--- config.mk ---
export PLATFORM = ihp-sg13g2
export DESIGN_NAME = poly_horner_eval
export DESIGN_NICKNAME = d
export VERILOG_FILES = /design/src/rtl/poly_horner_eval.sv
export SDC_FILE = /design/constraint.sdc
export NUM_CORES = 1
export LEC_CHECK = 0
export ABC_AREA = 0
export BUFFER_PORTS_ARGS = -buffer_cell sg13g2_buf_2
export CORE_AREA = 18 18 120 123
export CTS_CLUSTER_SIZE = 4
export DETAILED_ROUTE_END_ITERATION = 16
export DIE_AREA = 0 0 138 141
export PLACE_DENSITY_LB_ADDON = 0.12
export SYNTH_ARGS = -nofsm -noshare
export SYNTH_HDL_FRONTEND = slang
export SYNTH_SLANG_ARGS = --single-unit
--- constraint.sdc ---
create_clock -name clk -period 1.5 [get_ports clk]
set_clock_uncertainty 0.2 [all_clocks]
set_input_delay 0.375 -clock clk [delete_from_list [all_inputs] [get_ports clk]]
set_output_delay 0.375 -clock clk [all_outputs]
set_load 0.005 [all_outputs]
--- src/rtl/poly_horner_eval.sv ---
// -----------------------------------------------------------------------------
// poly_horner_eval
//   Sequential polynomial evaluator: y = k + sum(c[i] * x^i), i = 0..DEG,
//   all arithmetic modulo 2^W. Horner's method, one multiply-add per cycle.
//   Coefficients live in a small writable register file.
//
// Ports
//   clk, rst_n            clock (rising edge), async active-low reset
//   coef_we/idx/wdata     coefficient write port (only honoured in IDLE)
//   in_valid/in_ready     operand handshake, carries in_x and in_k
//   out_valid/out_ready   result handshake, carries out_y
// -----------------------------------------------------------------------------
module poly_horner_eval #(
    parameter int XW  = 2,
    parameter int W   = 5,
    parameter int DEG = 3,
    parameter int IW  = (DEG > 0) ? $clog2(DEG + 1) : 1
) (
    input  logic          clk,
    input  logic          rst_n,
    input  logic          coef_we,
    input  logic [IW-1:0] coef_idx,
    input  logic [W-1:0]  coef_wdata,
    input  logic          in_valid,
    output logic          in_ready,
    input  logic [XW-1:0] in_x,
    input  logic [W-1:0]  in_k,
    output logic          out_valid,
    input  logic          out_ready,
    output logic [W-1:0]  out_y
);

    // state | meaning
    // IDLE  | waiting for an operand; coefficient writes allowed
    // CALC  | one Horner multiply-add per edge, cnt walks DEG-1 down to 0
    // DONE  | result presented, held until the consumer accepts it
    typedef enum logic [1:0] {
        IDLE = 2'd0,
        CALC = 2'd1,
        DONE = 2'd2
    } state_t;

    state_t          state;
    state_t          state_nxt;

    logic [W-1:0]    coef [0:DEG];
    logic [W-1:0]    acc;
    logic [W-1:0]    k_r;
    logic [W-1:0]    y_r;
    logic [XW-1:0]   x_r;
    logic [IW-1:0]   cnt;

    logic            accept;
    logic            wr_en;
    logic [W-1:0]    c_top;
    logic [W-1:0]    c_cnt;
    logic [W-1:0]    mac;

    assign accept = in_valid && (state == IDLE);
    assign wr_en  = coef_we && (state == IDLE) && (32'(coef_idx) <= 32'(DEG));

    // Forward a same-edge write of the top coefficient so an evaluation
    // accepted together with that write starts from the new value.
    assign c_top = (wr_en && (coef_idx == IW'(DEG))) ? coef_wdata : coef[DEG];

    always_comb begin
        c_cnt = '0;
        for (int i = 0; i <= DEG; i++) begin
            if (cnt == IW'(i)) begin
                c_cnt = coef[i];
            end
        end
    end

    // k is folded in on the final step only.
    assign mac = acc * W'(x_r) + c_cnt + ((cnt == '0) ? k_r : '0);

    always_ff @(posedge clk or negedge rst_n) begin
        if (!rst_n) begin
            state <= IDLE;
        end else begin
            state <= state_nxt;
        end
    end

    always_comb begin
        state_nxt = state;
        in_ready  = 1'b0;
        out_valid = 1'b0;
        case (state)
            IDLE: begin
                in_ready = 1'b1;
                if (in_valid) begin
                    state_nxt = (DEG == 0) ? DONE : CALC;
                end
            end
            CALC: begin
                if (cnt == '0) begin
                    state_nxt = DONE;
                end
            end
            DONE: begin
                out_valid = 1'b1;
                if (out_ready) begin
                    state_nxt = IDLE;
                end
            end
            default: begin
                state_nxt = IDLE;
            end
        endcase
    end

    always_ff @(posedge clk or negedge rst_n) begin
        if (!rst_n) begin
            for (int i = 0; i <= DEG; i++) begin
                coef[i] <= '0;
            end
        end else begin
            for (int i = 0; i <= DEG; i++) begin
                if (wr_en && (coef_idx == IW'(i))) begin
                    coef[i] <= coef_wdata;
                end
            end
        end
    end

    always_ff @(posedge clk or negedge rst_n) begin
        if (!rst_n) begin
            acc <= '0;
            cnt <= '0;
            x_r <= '0;
            k_r <= '0;
            y_r <= '0;
        end else if (accept) begin
            x_r <= in_x;
            k_r <= in_k;
            if (DEG == 0) begin
                acc <= c_top + in_k;
                y_r <= c_top + in_k;
            end else begin
                acc <= c_top;
                cnt <= IW'(DEG - 1);
            end
        end else if (state == CALC) begin
            acc <= mac;
            cnt <= cnt - 1'b1;
            if (cnt == '0) begin
                y_r <= mac;
            end
        end
    end

    // Registered separately from acc so the output only moves on DONE entry.
    assign out_y = y_r;

endmodule
==> key figures, run 1 <==
Outcome
  – Outcome: finished, violations left
  – Failing checks: negative setup slack

Floorplan
  – # Taps: 0
  – Num ports: 26
  – Initial Utilization: 38.6%
  – Die Area: 0.0195 mm^2
  – DIE HEIGHT: 141 um
  – Core area: 0.0104 mm^2
  – FP Rows: 27
  – Die X: 138 um

Layout
  – Ant diodes: 0
  – Final Net Count: 335
  – Multi-input gate area: 0.00190 mm^2
  – Layout Cell Area excl Fill: 0.00502 mm^2
  – Layout area overhead: 25.3%
  – Share of cells above drive strength 1: 16.8%
  – Commonest non-fill, non-tap cells in the layout: buf_1 (80), dfrbpq_1 (37), mux2_1 (35)
  – Filler instances: 602
  – Most common cell after layout, fill and taps aside: buf_1
  – Register area: 0.00202 mm^2
  – Finished Layout Cells: 321
  – Final Util: 48.4%

Timing
  – Final Hold Slack: 0.0873 ns
  – Period utilization: 115%
  – Worst slew margin: 91.1%
  – RSZ-0062 raised after global routing: true
  – Count of final setup violators: 8
  – Worst setup margin: -0.222 ns
  – Final Critical Period: 1.72 ns
  – Worst-Margin Slew: 0.222 ns
  – Endpoints failing hold: 0
  – Final max-slew violation count: 0
  – Fmax: 581 MHz
  – Max-fanout violation count: 0

Routing
  – Wl on Metal2: 4060 um
  – Antenna Nets Post-Route: 0
  – Post-route DRC violation count: 0
  – Post-Route WL: 7540 um
  – Metal3 routed WL: 3440 um
  – Vias: 1787
  – DR pass1 iterations: 4
  – Vias/cell: 5.57
  – Routed Metal4 length: 36 um
  – Routed WL per cell: 23.5 um
  – Drt initial violations: 78

Clock network
  – CTS Buf Count: 9
  – CTS tree: built
  – # hold bufs at CTS: 0
  – Clock Latency Late Sink: 0.24 ns
  – H-tree depth: 3
  – Max Root-Sink Buffers: 2
  – CTS Root Cell: buf_4
  – Clock tree sinks: 41
  – Worst-path clk slew: 0.05 ns

GRT
  – Metal3 Track Usage GR: 8.88%
  – GR Util Metal2: 14.8%
  – Vias in the first global route: 1905
  – Initial antenna violation count: 0
  – Total track usage: 5.72%
  – Pin count of the biggest net entering global routing: 9
  – First-pass GRT wire length: 12000 um
  – Busiest grt layer: Metal2
  – GRT Residual Overflow: 0
  – Metal4 Usage GRT: 0%

Synth
  – Syn Area/Cell: 20.0 um^2
  – YS warnings: 1
  – Sequential fraction of the synthesis area: 50.1%
  – Yosys reg bits: 41
  – Synth cell types: 27
  – Top cell type's share of synthesized area: 50.1%
  – Most used DFF post-synth: dfrbpq_1
  – Netlist Area Pre-Place: 0.00401 mm^2
  – Synth area leaders: dfrbpq_1 (50%), mux2_1 (16%), xnor2_1 (5.8%)
  – Cells after Synth: 200
  – Synth Net Count: 219
  – Area leader, netlist: dfrbpq_1

Setup path
  – CP Launch Type: register
  – Worst EP arrival: 1.64 ns
  – Crit end category: register
  – Critical Path RT: 1.42 ns
  – Max FO, Critical Path: 3
  – WS Path Type: register to register

Place
  – HPWL Detailed: 5930 um
  – Post-DP Area: 0.00475 mm^2
  – Placed cell count: 297
  – GP Congestion: 0.483
  – Input/output buffers: 25

Worst hold path
  – Hold Crit Class: register to register

Job
  – Max-Cap Viols: 0
-- cells in the mapped netlist, types with 5 or more instances --
cell	instances
nand2_1	24
a21oi_1	8
mux2_1	35
inv_1	6
buf_1	5
dfrbpq_1	41
o21ai_1	8
xor2_1	5
a22oi_1	7
nor2_1	8
xnor2_1	16
-- cells by family (layout without fill, tap and decap cells) --
logic type	after synthesis	after routing	share of synthesized area (%)
xor gates and xnor gates	21	21	7.61
DFF	41	41	50.1
and+or+nand+nor	55	55	11.5
buffers and inverters	14	135	3.26
AOI/OAI and AO/OA	30	30	7.87
muxes	39	39	19.6
-- sequential cells by signal (all words and copies together) (netlist names) --
name,count
acc,5
cnt,2
coef,20
k_r,5
out_y,5
state,2
x_r,2
-- layer usage --
layer | share of wire, % | vias up
Metal1 | - | 987
Metal4 | 0.48 | 0
Metal5 | 0 | -
Metal2 | 54 | 787
Metal3 | 46 | 13
-- worst paths after layout --
kind	start	end	slack, ns	depth (start not counted)
setup reg to reg	cnt[1]	acc[4]	-0.22	10
hold reg to reg	out_y[4]	out_y[4]	0.09	2
setup / recovery	cnt[1]	acc[4]	-0.22	10
max in group asynchronous	rst_n	coef[18]	0.62	3
min in group asynchronous	rst_n	coef[1]	0.17	1
hold / removal	out_y[4]	out_y[4]	0.09	2
-- timing repair --
item | 4_1_cts | 5_1_grt
setup endpoints to repair | 9 | 9
gates resized for setup | 8 | 4
cloned | 0 | 0
pin swaps | 12 | 16
setup buffers | 4 | 6
-- critical path, cell delays in order, from the launching register on --
cell and delay [ns]:
dfrbpq_2 0.20, mux4_1 0.25, a21oi_2 0.05, o21ai_1 0.17, buf_2 0.13, xnor2_1 0.15
buf_1 0.12, a21oi_2 0.03, o21ai_1 0.11, xnor2_1 0.12, a21oi_1 0.08
-- metrics by stage --
step | worst slack, ns | TNS, ns
5_1_grt | -0.375 | -2.43
3_5_place_dp | -0.264 | -1.64
6_report | -0.222 | -1.36
3_3_place_gp | -0.206 | -1.27
4_1_cts | -0.201 | -1.29
2_1_floorplan | -0.121 | -0.444
-- cell type report --
cell class,count,area share (%)
sequential,41,40.1
clock inverter,7,0.759
timing repair buffer,113,18.1
multi-input combinational,145,37.8
clock buffer,9,2.60
inverter,6,0.650
Power of run 1 is left out: the tool's default activity adds up to more than one toggle a clock period on the data nets, which glitch-free logic cannot reach.
==> run 2: changes to the inputs <==
Settings changed: REMOVE_ABC_BUFFERS set to 1.
==> run 2 against run 1 <==
Compared with the run above: die area unchanged; critical path depth unchanged; design area is 0.72% higher; core utilization grew 0.35 points; sequential share of layout area down 0.25 points; highest routed layer unchanged; routed wire length up 1.8%; hold slack improved by 0.0082 ns; sequential cell count stayed put; fmax grew 0.89%; critical path type unchanged; the flow still finishes with violations (negative setup slack); largest cell class unchanged.
==> key figures, run 2 (synthesis results as in run 1) <==
Outcome
  – Outcome: finished, violations left
  – Failing checks: negative setup slack

Routing
  – DR pass1 iterations: 4
  – Post-route DRC violation count: 0
  – Routed WL per cell: 23.8 um
  – Post-Route WL: 7680 um
  – Vias: 1814
  – Vias/cell: 5.63
  – Drt initial violations: 109
  – Antenna Nets Post-Route: 0

Setup path
  – Worst r2r src: cnt[0]
  – Critical Path RT: 1.40 ns
  – WS Path Type: register to register
  – Max FO, Critical Path: 6
  – R2R depth: 10
  – CP Launch Type: register
  – R2R setup slack: -0.21 ns
  – Crit end category: register
  – Worst EP arrival: 1.61 ns
  – Reg2reg end: out_y[4]

Floorplan
  – DIE HEIGHT: 141 um
  – Initial Utilization: 38.6%
  – FP Rows: 27
  – Core area: 0.0104 mm^2
  – Num ports: 26
  – Die X: 138 um
  – # Taps: 0
  – Die Area: 0.0195 mm^2

Layout
  – Final Net Count: 336
  – Register area: 0.00202 mm^2
  – Most common cell after layout, fill and taps aside: buf_1
  – Filler instances: 634
  – Max FFs per register: 20
  – Layout area overhead: 26.2%
  – Multi-input gate area: 0.00189 mm^2
  – Share of cells above drive strength 1: 18.3%
  – Layout Cell Area excl Fill: 0.00506 mm^2
  – Ant diodes: 0
  – Commonest non-fill, non-tap cells in the layout: buf_1 (76), dfrbpq_1 (36), mux2_1 (35)
  – Register bank with the most flops: coef

Timing
  – Fmax: 586 MHz
  – Worst setup margin: -0.207 ns
  – Endpoints failing hold: 0
  – Count of final setup violators: 8
  – Final max-slew violation count: 0
  – Final Critical Period: 1.71 ns
  – Worst slew margin: 88.5%
  – Max-fanout violation count: 0
  – Final Hold Slack: 0.0955 ns
  – Worst-Margin Slew: 0.287 ns
  – Final setup TNS: -1.28 ns
  – RSZ-0062 raised after global routing: true
  – Period utilization: 114%

GRT
  – Vias in the first global route: 1968
  – GRT Residual Overflow: 0
  – First-pass GRT wire length: 12300 um
  – GR Util Metal2: 14.2%
  – Busiest grt layer: Metal2
  – Total track usage: 5.75%
  – Initial antenna violation count: 0
  – Metal3 Track Usage GR: 9.34%
  – Pin count of the biggest net entering global routing: 9
  – Metal4 Usage GRT: 0.122%

Place
  – Post-DP Area: 0.00470 mm^2
  – Input/output buffers: 25
  – HPWL Detailed: 5980 um
  – GP Congestion: 0.497

Clock network
  – CTS Root Cell: buf_4
  – Clock tree sinks: 41
  – Worst-path clk slew: 0.05 ns
  – # hold bufs at CTS: 0
  – Clock Latency Late Sink: 0.23 ns
  – Max Root-Sink Buffers: 2
  – CTS tree: built
  – H-tree depth: 3
  – CTS Buf Count: 9

Worst hold path
  – Hold Path End: out_y[4]
  – Hold depth: 2
  – Hold Crit Class: register to register
  – HP Start: out_y[4]

Job
  – Max-Cap Viols: 0
run 2: cell types whose count changed in the layout (fill, tap and decap cells not counted), sizes merged:
cell,before,now
buf,122,123
run 2: metal layers:
layer	vias up	part of all wire (%)	wire length, um
Metal1	987	-	-
Metal2	802	50	3850
Metal3	25	47	3630
Metal4	0	2.6	196
Metal5	-	0	0
run 2: per-stage QoR:
step	utilization (%)	instances	worst slack, ns
2_1_floorplan	-	192	-0.315
3_3_place_gp	45.2	289	-0.304
3_5_place_dp	45.2	289	-0.321
4_1_cts	48.1	315	-0.208
5_1_grt	48.7	322	-0.356
6_report	48.7	322	-0.207
run 2: worst max path at each step:
| stage | start | endpoint | slack (ns) | cells after the start |
|---|---|---|---|---|
| finish | cnt[0] | out_y[4] | -0.21 | 10 |
| global route | cnt[0] | acc[3] | -0.36 | 10 |
| CTS | cnt[0] | acc[3] | -0.21 | 10 |
| detailed placement | cnt[0] | out_y[4] | -0.32 | 8 |
| global placement | cnt[0] | acc[3] | -0.30 | 8 |
| floorplan | cnt[0] | acc[4] | -0.32 | 8 |
run 2: what timing repair did:
item                       CTS  global route
resized for setup           13             2
setup buffers               12             8
setup endpoints to repair    9            10
pin swaps                   18             9
run 2: layout make-up:
type	instances	area share, %
flip-flops and latches	41	39.9
multi-input cells	145	37.4
repair buffers	114	18.7
clock buffers	9	2.58
clock inverters	7	0.753
inverters	6	0.646
run 2: critical path: stages, from the launching register on:
cell and delay, ns:
dfrbpq_2 0.23, buf_1 0.09, mux4_1 0.16, xnor2_1 0.15
xnor2_1 0.13, xnor2_1 0.12, buf_2 0.12, a21oi_2 0.06
o21ai_1 0.12, xnor2_1 0.10, o21ai_1 0.09
Power of run 2 is left out for the same reason.
==> run 3: changes to the inputs <==
Settings changed: CORE_AREA 18 18 120 123 to 20 20 122 125, DIE_AREA 0 0 138 141 to 0 0 142 145.
==> run 3 against run 2 <==
Compared with the run above: the run still ends with negative setup slack unresolved; first-iteration DRC count fell by 29%; design area shrank 0.29%; critical path depth fell by 2; fmax fell by 1.4%; sequential cell count stayed put; worst setup slack got worse by 0.024 ns; critical endpoint is now acc[2].
==> key figures, run 3 (synthesis results as in run 1) <==
Setup path
  – Critical Path Max Stage Delay: 0.29 ns
  – Crit path top cell by count: xnor2_1
  – Cell family with most CP delay: XOR/XNOR gates
  – WS Path Type: register to register
  – Worst path bufs/invs: 1
  – CP max-delay cell: mux4_1
  – CP Cell Sequence: mux4_1 -> xnor2_1 -> xnor2_1 -> xnor2_1 -> buf_2 -> xor2_1 -> a22oi_1 -> o21ai_1
  – Max FO, Critical Path: 7
  – Worst EP arrival: 1.63 ns
  – Critical Path RT: 1.40 ns
  – CP Launch Type: register
  – Crit end category: register

Layout
  – Layout area overhead: 25.8%
  – Finished Layout Cells: 326
  – Share of cells above drive strength 1: 18.1%
  – Commonest non-fill, non-tap cells in the layout: buf_1 (79), dfrbpq_1 (37), buf_2 (37)
  – Register bank with the most flops: coef
  – Final Net Count: 340
  – Max FFs per register: 20
  – Final Util: 48.6%
  – Most common cell after layout, fill and taps aside: buf_1
  – Ant diodes: 0

Routing
  – Routed Metal4 length: 86 um
  – Metal3 routed WL: 3610 um
  – Vias: 1778
  – DR pass1 iterations: 4
  – Post-Route WL: 7470 um
  – Drt initial violations: 77
  – Wl on Metal2: 3770 um
  – Antenna Nets Post-Route: 0
  – Vias/cell: 5.45
  – Routed WL per cell: 22.9 um
  – Post-route DRC violation count: 0

Floorplan
  – Die Area: 0.0206 mm^2
  – Num ports: 26
  – # Taps: 0
  – Initial Utilization: 38.6%
  – FP Rows: 27
  – Die X: 142 um
  – Core area: 0.0104 mm^2
  – DIE HEIGHT: 145 um

Timing
  – Period utilization: 115%
  – Worst-Margin Slew: 0.275 ns
  – Final max-slew violation count: 0
  – Final setup TNS: -1.44 ns
  – Final Hold Slack: 0.0896 ns
  – Max-fanout violation count: 0
  – Count of final setup violators: 8
  – Final Critical Period: 1.73 ns
  – Worst setup margin: -0.230 ns
  – Worst slew margin: 89.1%
  – Endpoints failing hold: 0
  – RSZ-0062 raised after global routing: true
  – Fmax: 578 MHz

Job
  – Max-Cap Viols: 0

Clock network
  – Clock tree sinks: 41
  – Clock Latency Late Sink: 0.23 ns
  – Max Root-Sink Buffers: 2
  – CTS tree: built
  – CTS Root Cell: buf_4
  – # hold bufs at CTS: 0
  – H-tree depth: 3
  – Worst-path clk slew: 0.05 ns
  – CTS Buf Count: 9

Worst hold path
  – Hold Crit Class: register to register

Outcome
  – Failing checks: negative setup slack
  – Outcome: finished, violations left

GRT
  – Total track usage: 5.23%
  – GRT Residual Overflow: 0
  – Pin count of the biggest net entering global routing: 9
  – Initial antenna violation count: 0
  – First-pass GRT wire length: 11800 um
  – Vias in the first global route: 1926

Place
  – Input/output buffers: 25
  – GP Congestion: 0.497
  – HPWL Detailed: 6020 um
  – Placed cell count: 301
run 3: changes by cell type in the layout (fill, tap and decap cells not counted):
cell,delta
and2_2,+1
a21oi_1,+2
nor2_1,-1
dfrbpq_1,+1
buf_8,-3
dfrbpq_2,-1
buf_1,+3
buf_2,+3
buf_4,+1
a21oi_2,-2
nor2_2,+1
and2_1,-1
run 3: final cells by class:
type                       count  area, um^2
sequential                    41        2020
clock buffer                   9         131
clock inverter                 7        38.1
timing repair buffer         118         938
fill                         637        5340
multi-input combinational    145        1890
inverter                       6        32.7
run 3: path summary, 6_finish.rpt:
check	from	endpoint	slack, ns	cells after the start
worst max-delay path	cnt[1]	acc[2]	-0.23	8
worst max register to register	cnt[1]	acc[2]	-0.23	8
min in group asynchronous	rst_n	coef[0]	0.17	1
worst min-delay path	out_y[4]	out_y[4]	0.09	2
max in group asynchronous	rst_n	out_y[3]	0.61	3
worst min register to register	out_y[4]	out_y[4]	0.09	2
run 3: routing by layer:
layer / part of all wire [%] / global-route usage [%]
Metal5: 0 / 0
Metal4: 1.2 / 0
Metal3: 48 / 9.30
Metal2: 51 / 11.9
run 3: what timing repair did:
action | in CTS | in global routing
setup endpoints to repair | 9 | 11
cloned | 0 | 0
setup buffers | 4 | 7
gates resized for setup | 4 | 8
pin swaps | 7 | 18
run 3: tightest hold or removal path: cells and delay by family, from the launching register on:
kind	cells	cell delay (ns)
flip-flops	1	0.18
AND/OR/NAND/NOR	1	0.04
AO/OA/AOI/OAI	1	0.04
run 3: through the flow:
step	cell area [um^2]	worst slack, ns
finish	5040	-0.230
global route	5040	-0.360
CTS	4980	-0.202
detailed placement	4780	-0.306
global placement	4780	-0.243
floorplan	3910	-0.315
Power of run 3 is left out for the same reason.
